**config.mk**
```make
export PLATFORM = asap7
export DESIGN_NAME = pcm_deserializer
export DESIGN_NICKNAME = d
export VERILOG_FILES = /design/src/rtl/pcm_deserializer.sv
export SDC_FILE = /design/constraint.sdc
export NUM_CORES = 1
export LEC_CHECK = 0
export BUFFER_PORTS_ARGS = -buffer_cell BUFx4_ASAP7_75t_R
export CORE_ASPECT_RATIO = 0.5
export CORE_MARGIN = 0.75
export CORE_UTILIZATION = 46
export CORNER = BC
export CTS_CLUSTER_DIAMETER = 20
export CTS_CLUSTER_SIZE = 8
export DETAILED_ROUTE_END_ITERATION = 8
export PLACE_DENSITY = 0.76
export SLEW_MARGIN = 20
export SYNTH_ARGS = -nofsm -noshare
export SYNTH_HDL_FRONTEND = slang
export SYNTH_SLANG_ARGS = --single-unit
```
**constraint.sdc**
```tcl
# times in ps, capacitances in fF
create_clock -name bit_clock_in -period 370 [get_ports bit_clock_in]
set_input_delay 18.5 -clock bit_clock_in [delete_from_list [all_inputs] [get_ports bit_clock_in]]
set_output_delay 18.5 -clock bit_clock_in [all_outputs]
set_load 1 [all_outputs]
```
**src/rtl/pcm_deserializer.sv**
```systemverilog
// rtl/pcm_deserializer.sv - I2S-style stereo PCM receiver with framing check and ready/valid output
module pcm_deserializer #(
    parameter int DATA_WIDTH = 16
) (
    input  logic                  bit_clock_in,
    input  logic                  rst_active_low,
    input  logic                  serial_data_in,
    input  logic                  LR_select,
    output logic [DATA_WIDTH-1:0] pcm_data_left,
    output logic [DATA_WIDTH-1:0] pcm_data_right,
    output logic                  pcm_data_valid,
    input  logic                  pcm_data_ready,
    output logic                  overrun,
    output logic                  frame_error,
    output logic                  locked
);

    localparam int CW = $clog2(DATA_WIDTH + 1);

    localparam logic [1:0] ST_UNSYNC = 2'd0;
    localparam logic [1:0] ST_LEFT   = 2'd1;
    localparam logic [1:0] ST_RIGHT  = 2'd2;

    logic [1:0]            state;
    logic [CW-1:0]         bit_cnt;
    logic [DATA_WIDTH-1:0] left_sr;
    logic [DATA_WIDTH-1:0] right_sr;
    logic                  ws_d;

    logic                  ws_edge;
    logic                  ws_fall;
    logic                  ws_rise;
    logic                  last_bit;
    logic                  in_word;
    logic                  word_ok;
    logic                  word_err;
    logic                  frame_done;
    logic [DATA_WIDTH-1:0] right_word;

    // Word-select edge detection and per-edge framing decisions
    always_comb begin
        ws_edge    = LR_select ^ ws_d;
        ws_fall    = ws_edge & ~LR_select;
        ws_rise    = ws_edge & LR_select;
        last_bit   = (bit_cnt == CW'(DATA_WIDTH - 1));
        in_word    = (state == ST_LEFT) || (state == ST_RIGHT);
        word_ok    = last_bit && ((state == ST_LEFT) ? ws_rise : ws_fall);
        // An edge mid-word, or a missing/wrong-direction edge on the LSB, breaks the frame
        word_err   = in_word && (last_bit ? !word_ok : ws_edge);
        frame_done = (state == ST_RIGHT) && last_bit && ws_fall;
        right_word = {right_sr[DATA_WIDTH-2:0], serial_data_in};
    end

    // Framing state machine and channel shift registers
    always_ff @(posedge bit_clock_in or negedge rst_active_low) begin
        if (!rst_active_low) begin
            state    <= ST_UNSYNC;
            bit_cnt  <= '0;
            left_sr  <= '0;
            right_sr <= '0;
            ws_d     <= 1'b0;
        end else begin
            ws_d <= LR_select;
            if (word_err) begin
                // A falling edge is itself a valid left-word start, so resync on it
                state   <= ws_fall ? ST_LEFT : ST_UNSYNC;
                bit_cnt <= '0;
            end else if (state == ST_UNSYNC) begin
                if (ws_fall) begin
                    state   <= ST_LEFT;
                    bit_cnt <= '0;
                end
            end else begin
                if (state == ST_LEFT) begin
                    left_sr <= {left_sr[DATA_WIDTH-2:0], serial_data_in};
                end else begin
                    right_sr <= right_word;
                end
                if (last_bit) begin
                    state   <= (state == ST_LEFT) ? ST_RIGHT : ST_LEFT;
                    bit_cnt <= '0;
                end else begin
                    bit_cnt <= bit_cnt + CW'(1);
                end
            end
        end
    end

    // Output pair register, handshake, and status pulses
    always_ff @(posedge bit_clock_in or negedge rst_active_low) begin
        if (!rst_active_low) begin
            pcm_data_left  <= '0;
            pcm_data_right <= '0;
            pcm_data_valid <= 1'b0;
            overrun        <= 1'b0;
            frame_error    <= 1'b0;
            locked         <= 1'b0;
        end else begin
            overrun     <= 1'b0;
            frame_error <= word_err;
            if (word_err) begin
                locked <= 1'b0;
            end
            if (frame_done) begin
                locked <= 1'b1;
                if (pcm_data_valid && !pcm_data_ready) begin
                    // Held pair has priority; the new one is lost
                    overrun <= 1'b1;
                end else begin
                    pcm_data_left  <= left_sr;
                    pcm_data_right <= right_word;
                    pcm_data_valid <= 1'b1;
                end
            end else if (pcm_data_valid && pcm_data_ready) begin
                pcm_data_valid <= 1'b0;
            end
        end
    end

endmodule
```
==> summary.md, run 1 <==
| Metric | Value |
|---|---|
| Final Skew | `3.013 ps` |
| Port Buf Inserts | `40` |
| Initial Utilization | `0.4754` |
| H-tree Lvls | `3` |
| Total Routing Usage GR | `0.07421` |
| Worst setup endpoint | `right_sr[0]` |
| Most common cell in the netlist | `DFFASRHQNx1` |
| # diodes | `0` |
| Per-cell routed wire length | `1.638 µm` |
| Core area | `109.4 µm²` |
| CTS Buffer Depth | `2` |
| DR iter-0 viols | `144` |
| Hold crit path type | `in2async` |
| CP Class | `reg2reg` |
| Yosys reg bits | `75` |
| Status | `complete, but fails checks` |
| Die X-Extent | `16.54 µm` |
| DR WL M3 | `384 µm` |
| Top post-synthesis cells by count | `DFFASRHQNx1, INVx1, NAND2x1` |
| Final Net Count | `450` |
| Reg-to-Reg End | `right_sr[0]` |
| Clock slew at reported path FFs | `18 ps` |
| Period minus WS final | `276.9 ps` |
| Crit path launch type | `register` |
| Cells along the critical path | `OR3x1, OR4x1, NAND3x1, NAND2x1, AO221x1` |
| Clk Latency, worst-skew pair | `47 ps` |
| Die ar. | `149.2 µm²` |
| Die Height | `9.020 µm` |
| Synth Area per Inst | `0.1558 µm²` |
| Site Rows | `27` |
| Primary FF master, synth | `DFFASRHQNx1` |
| Failing checks | `hold timing` |
| Final Instance Count excl. Fillers | `503` |
| Critical path peak fanout | `15` |
| Drt drc | `0` |
| Slew Viols, Final | `0` |
| Fmax | `3611 MHz` |
| Worst path required time | `412 ps` |
| Dpl cells | `484` |
| Pwr dens | `9452 nW/µm²` |
| Fraction of layout instances using a drive strength above 1 | `0.2851` |
| Total length of routed wires | `824 µm` |
| Post-synthesis sequential area ratio | `0.5465` |
| CP Launch Point | `bit_cnt[1]` |
| Total I/O pin count | `41` |
| R2r setup slk | `93 ps` |
| GPL Wtd Cong | `0.5261` |
| Distinct cells, synth | `30` |
| Synth top area cells | `DFFASRHQNx1, AOI21x1, OA21x2` |
| Wire length on M2 | `351 µm` |
| Routed Antenna Nets | `0` |
| Worst slew pin tran | `179.5 ps` |
| Vias in the first global route | `3,026` |
| Drt pass-1 iters | `4` |
| Slowest cell on crit path | `DFFASRHQNx1` |
| Synth area leader | `DFFASRHQNx1` |
| Final worst-path cycle share | `0.7484` |
| Setup repair bufs after CTS | `0` |
| CTS tree | `done` |
| Global-route wire length before repair | `1421 µm` |
| Fin Hold WS | `-2.268 ps` |
| Share of the synthesized area in the top cell type | `0.5465` |
| M4 WL | `58 µm` |
| CTS sink cnt | `75` |
| RSZ-0062 raised after global routing | `no` |
| Worst Path Arrival | `319 ps` |
| Final Setup Violations | `0` |
| R2r startpoint | `bit_cnt[1]` |
| CP peak stage delay | `62 ps` |
| Leakage | `32.85 nW` |
| Max-cap violation count | `0` |
| Dpl hpwl | `556.4 µm` |
| Drt via density | `6.600` |
| Number of buffers created by CTS | `9` |
| Crit path capture type | `register` |
| R2r worst-path depth | `5` |
| Relative slew slack | `0.4390` |
| Root buffer cell | `BUFx4` |
| Synthesized area | `52.02 µm²` |
| PnR Total Power | `584.3 µW` |
| Vias | `3,320` |
| Ys Warns | `1` |
| Area Overhead vs Synth | `18.84%` |
| Largest net degree at the start of global routing | `76` |
| Post-Synthesis Cells | `334` |
| Final TNS setup | `0 ps` |
| Hold Violations, Final | `8` |
| Async S/R FF share, synth | `1.000` |
| GR Overflow Total | `0` |
| Worst vdd ir | `3493 µV` |
-- cell usage in the layout (no fill, tap or decap), drive strengths merged, types with 4 or more instances in the layout --
cell / Yosys / final
OA211: 16 / 16
OR2: 4 / 4
AND2: 8 / 8
AND3: 19 / 19
NOR2: 4 / 4
NAND2: 38 / 38
OR3: 5 / 5
BUF: 20 / 59
AO21: 12 / 12
OAI21: 7 / 7
INV: 46 / 48
TIEHI: 1 / 75
OA21: 33 / 33
DFFASRHQN: 75 / 75
AOI21: 30 / 30
-- power by group --
| group | leakage, nW | internal, mW | switching, mW |
|---|---|---|---|
| registers | 8.39 | 0.253 | 0.0321 |
| logic | 22.9 | 0.0286 | 0.0418 |
| clock network | 1.59 | 0.122 | 0.107 |
| total | 32.9 | 0.404 | 0.181 |
-- worst min-delay path by stage --
stage / startpoint / to / slack (ps)
3_3_place_gp: LR_select / ws_d / 31
3_5_place_dp: LR_select / ws_d / 31
4_1_cts: serial_data_in / right_sr[0] / 1
5_1_grt: serial_data_in / right_sr[0] / 0.5
2_1_floorplan: rst_active_low / bit_cnt[0] / 2
6_report: rst_active_low / frame_error / -2
-- critical path: cells and delay by family, from the launching register on --
| family | cells | cell delay, ps |
|---|---|---|
| simple gates | 4 | 176 |
| compound gates | 1 | 32 |
| flops | 1 | 62 |
-- sequential cells by signal, indices dropped and copies added, names as in the netlist --
name and flops:
bit_cnt 5, pcm_data_left 16, pcm_data_right 16, right_sr 15, pcm_data_valid 1, locked 1
overrun 1, left_sr 16, state 2, ws_d 1, frame_error 1
-- final cells by class --
cell class,instances,area (µm²)
clock buffer,13,1.735
clock inverter,2,0.1895
fill,584,47.62
inverter,46,2.012
multi-input combinational,192,19.99
sequential,75,28.43
tap,54,1.575
tie,75,3.281
timing repair buffer,46,4.607
-- logic make-up after synthesis --
kind of cell | after synthesis | share of synthesized area
xor gates and xnor gates | 1 | 0.003083
AOI/OAI and AO/OA | 107 | 0.2318
other | 1 | 0.0008408
and+or+nand+nor | 84 | 0.1460
DFF | 75 | 0.5465
buffers and inverters | 66 | 0.07175
-- stage by stage --
stage / util / instance area (µm²) / worst slack [ps]
2_1_floorplan: - / 55.26 / 153.2
3_3_place_gp: 0.5446 / 59.60 / 100.6
3_5_place_dp: 0.5446 / 59.60 / 96.57
4_1_cts: 0.5649 / 61.82 / 92.83
5_1_grt: 0.5649 / 61.82 / 81.56
6_report: 0.5649 / 61.82 / 93.09
-- repair_timing --
item | 4_1_cts | 5_1_grt
hold buffers | 4 | 0
endpoints found under the hold margin | 22 | 0
resized for setup | 0 | 0
-- per-layer routing --
metal	global-route usage	share of wire	up-vias
M4	0.02753	0.070	31
M1	-	-	1256
M7	0	0	-
M5	0.02429	0.035	0
M6	0	0	0
M2	0.1796	0.43	1890
M3	0.1339	0.47	143
No activity file was read; power rests on OpenSTA's default activity.
==> inputs of run 2 (changes only) <==
--- a/config.mk
+++ b/config.mk
@@ -13,7 +13,7 @@
 export CTS_CLUSTER_DIAMETER = 20
 export CTS_CLUSTER_SIZE = 8
 export DETAILED_ROUTE_END_ITERATION = 8
-export PLACE_DENSITY = 0.76
+export PLACE_DENSITY = 0.78
 export SLEW_MARGIN = 20
 export SYNTH_ARGS = -nofsm -noshare
 export SYNTH_HDL_FRONTEND = slang
==> constraint.sdc (replaced) <==
# times in ps, capacitances in fF
create_clock -name bit_clock_in -period 230 [get_ports bit_clock_in]
set_input_delay 11.5 -clock bit_clock_in [delete_from_list [all_inputs] [get_ports bit_clock_in]]
set_output_delay 11.5 -clock bit_clock_in [all_outputs]
set_load 1 [all_outputs]
==> summary.md, run 2 (synthesized netlist as in run 1, its figures left out) <==
| Metric | Value |
|---|---|
| Status | `complete, but fails checks (unchanged)` |
| Failing checks | `hold timing (unchanged)` |
| Core area | `109.4 µm² (unchanged)` |
| Worst path required time | `272 ps (was 412 ps)` |
| DR iter-0 viols | `122 (was 144)` |
| DP Worst Slack | `20.97 ps (was 96.57 ps)` |
| R2r setup slk | `13 ps (was 93 ps)` |
| Final TNS setup | `0 ps (unchanged)` |
| Final Cell Area | `63.51 µm² (was 61.82 µm²)` |
| Root buffer cell | `BUFx4 (unchanged)` |
| Max-cap violation count | `0 (unchanged)` |
| Wire length on M2 | `341 µm (was 351 µm)` |
| Worst Path Arrival | `259 ps (was 319 ps)` |
| Pwr dens | `14,230 nW/µm² (was 9452 nW/µm²)` |
| Drt pass-1 iters | `2 (was 4)` |
| Period minus WS final | `217.0 ps (was 276.9 ps)` |
| Global-route wire length before repair | `1386 µm (was 1421 µm)` |
| Total net switching power | `325.5 µW (was 180.7 µW)` |
| Initial Utilization | `0.4754 (unchanged)` |
| Crit path capture type | `register (unchanged)` |
| Per-cell routed wire length | `1.559 µm (was 1.638 µm)` |
| Clk Latency, worst-skew pair | `48 ps (was 47 ps)` |
| Biggest regs | `left_sr (16), pcm_data_left (16), pcm_data_right (16) (unchanged)` |
| Drt drc | `0 (unchanged)` |
| Die ar. | `149.2 µm² (unchanged)` |
| Fin Hold WS | `-8.267 ps (was -2.268 ps)` |
| Reg-to-Reg End | `left_sr[4] (was right_sr[0])` |
| Clock Power Share | `0.359 (was 0.392)` |
| GR Overflow Total | `0 (unchanged)` |
| Leakage | `34.29 nW (was 32.85 nW)` |
| # diodes | `0 (unchanged)` |
| R2r worst-path depth | `6 (was 5)` |
| CTS Buffer Depth | `2 (unchanged)` |
| Worst vdd ir | `4812 µV (was 3493 µV)` |
| CTS tree | `done (unchanged)` |
| Combinational share of power | `0.141 (was 0.120)` |
| Area Overhead vs Synth | `22.09% (was 18.84%)` |
| Hold crit path type | `in2async (unchanged)` |
| Largest net degree at the start of global routing | `67 (was 76)` |
| Number of buffers created by CTS | `9 (unchanged)` |
| CTS sink cnt | `75 (unchanged)` |
| Most frequent cells in the layout | `DFFASRHQNx1, TIEHIx1, BUFx4 (unchanged)` |
| RSZ-0062 raised after global routing | `no (unchanged)` |
| Site Rows | `27 (unchanged)` |
| Final Setup Violations | `0 (unchanged)` |
| Relative slew slack | `0.3947 (was 0.4390)` |
| M4 WL | `62 µm (was 58 µm)` |
| Hold Violations, Final | `6 (was 8)` |
| Total Routing Usage GR | `0.07258 (was 0.07421)` |
| Dpl hpwl | `561.5 µm (was 556.4 µm)` |
| Drt via density | `6.573 (was 6.600)` |
| Routed Antenna Nets | `0 (unchanged)` |
| Final setup margin | `13.02 ps (was 93.09 ps)` |
| Final Net Count | `468 (was 450)` |
| Fillers | `560 (was 584)` |
| Clock slew at reported path FFs | `20 ps (was 18 ps)` |
| Fraction of layout instances using a drive strength above 1 | `0.3141 (was 0.2851)` |
| Crit path launch type | `register (unchanged)` |
| Worst slew pin tran | `193.7 ps (was 179.5 ps)` |
| Slew Viols, Final | `0 (unchanged)` |
| Final worst-path cycle share | `0.9434 (was 0.7484)` |
| Post-placement cell area | `60.80 µm² (was 59.60 µm²)` |
| Die Height | `9.020 µm (unchanged)` |
| CP Class | `reg2reg (unchanged)` |
| Fmax | `4609 MHz (was 3611 MHz)` |
| Switching Share | `0.3601 (was 0.3092)` |
| Die X-Extent | `16.54 µm (unchanged)` |
| Vias in the first global route | `3,055 (was 3,026)` |
| Seq pwr share | `0.501 (was 0.488)` |
| Total length of routed wires | `814 µm (was 824 µm)` |
| Final Skew | `3.203 ps (was 3.013 ps)` |
| Internal power | `578.4 µW (was 403.6 µW)` |
| DR WL M3 | `382 µm (was 384 µm)` |
| Vias | `3,431 (was 3,320)` |
| R2r startpoint | `bit_cnt[0] (was bit_cnt[1])` |
| GPL Wtd Cong | `0.5312 (was 0.5261)` |
| Setup repair bufs after CTS | `0 (unchanged)` |
| Port Buf Inserts | `40 (unchanged)` |
| Total I/O pin count | `41 (unchanged)` |
| Critical path peak fanout | `17 (was 15)` |
| H-tree Lvls | `3 (unchanged)` |
## run 2: cell types whose count changed in the layout (fill, tap and decap cells not counted), sizes merged
| cell | change |
|---|---|
| INV | +3 |
| CKINVDC | +2 |
| BUF | +14 |
## run 2: how the worst max path moves through the flow
stage | start | to | slack (ps) | cells past startpoint
floorplan | bit_cnt[0] | right_sr[13] | 13 | 6
global placement | bit_cnt[0] | left_sr[9] | 23 | 6
detailed placement | bit_cnt[0] | left_sr[9] | 21 | 6
CTS | bit_cnt[0] | left_sr[4] | 17 | 6
global route | bit_cnt[0] | left_sr[4] | 6 | 6
finish | bit_cnt[0] | left_sr[4] | 13 | 6
## run 2: timing repair
item | 4_1_cts | 5_1_grt
resized for setup | 0 | 0
hold buffers | 9 | 0
endpoints found under the setup margin | 0 | 0
endpoints found under the hold margin | 81 | 0
## run 2: final cells by class
type	instances	area [µm²]	share of cell area
Clock buffer	9	0.9185	0.01446
Clock inverter	7	1.137	0.01791
Inverter	46	2.012	0.03168
Multi-Input combinational cell	192	19.99	0.3147
Sequential cell	75	28.43	0.4477
Tap cell	54	1.575	0.02479
Tie cell	75	3.281	0.05165
Timing Repair Buffer	64	6.167	0.09711
## run 2: routing by layer
metal | share of wire | global-route usage | vias up
M1 | - | - | 1293
M2 | 0.42 | 0.1721 | 1931
M3 | 0.47 | 0.1313 | 172
M4 | 0.076 | 0.03013 | 35
M5 | 0.033 | 0.02371 | 0
M6 | 0 | 0 | 0
M7 | 0 | 0 | -
## run 2: power by group through the flow
| stage | Combinational [mW] | Sequential (mW) | Clock, mW |
|---|---|---|---|
| 5_1_grt | 0.135 | 0.456 | 0.342 |
| 3_3_place_gp | 0.122 | 0.464 | 0 |
| 6_report | 0.127 | 0.453 | 0.324 |
| 3_5_place_dp | 0.123 | 0.464 | 0 |
| 2_1_floorplan | 0.103 | 0.457 | 0 |
| 4_1_cts | 0.127 | 0.453 | 0.326 |
## run 2: critical path: stages (launching register included)
cell         delay [ps]
DFFASRHQNx1          51
OR3x1                31
OR4x1                39
AND3x2               33
OAI21x1              20
BUFx3                23
AOI21x1               9
## run 2: through the flow
step	utilization	cells	power (mW)
after global routing	0.5803	522	0.9332
after floorplan	-	408	0.5598
final	0.5803	522	0.9039
after global placement	0.5556	497	0.5854
after CTS	0.5803	522	0.9058
after detailed placement	0.5556	497	0.5870
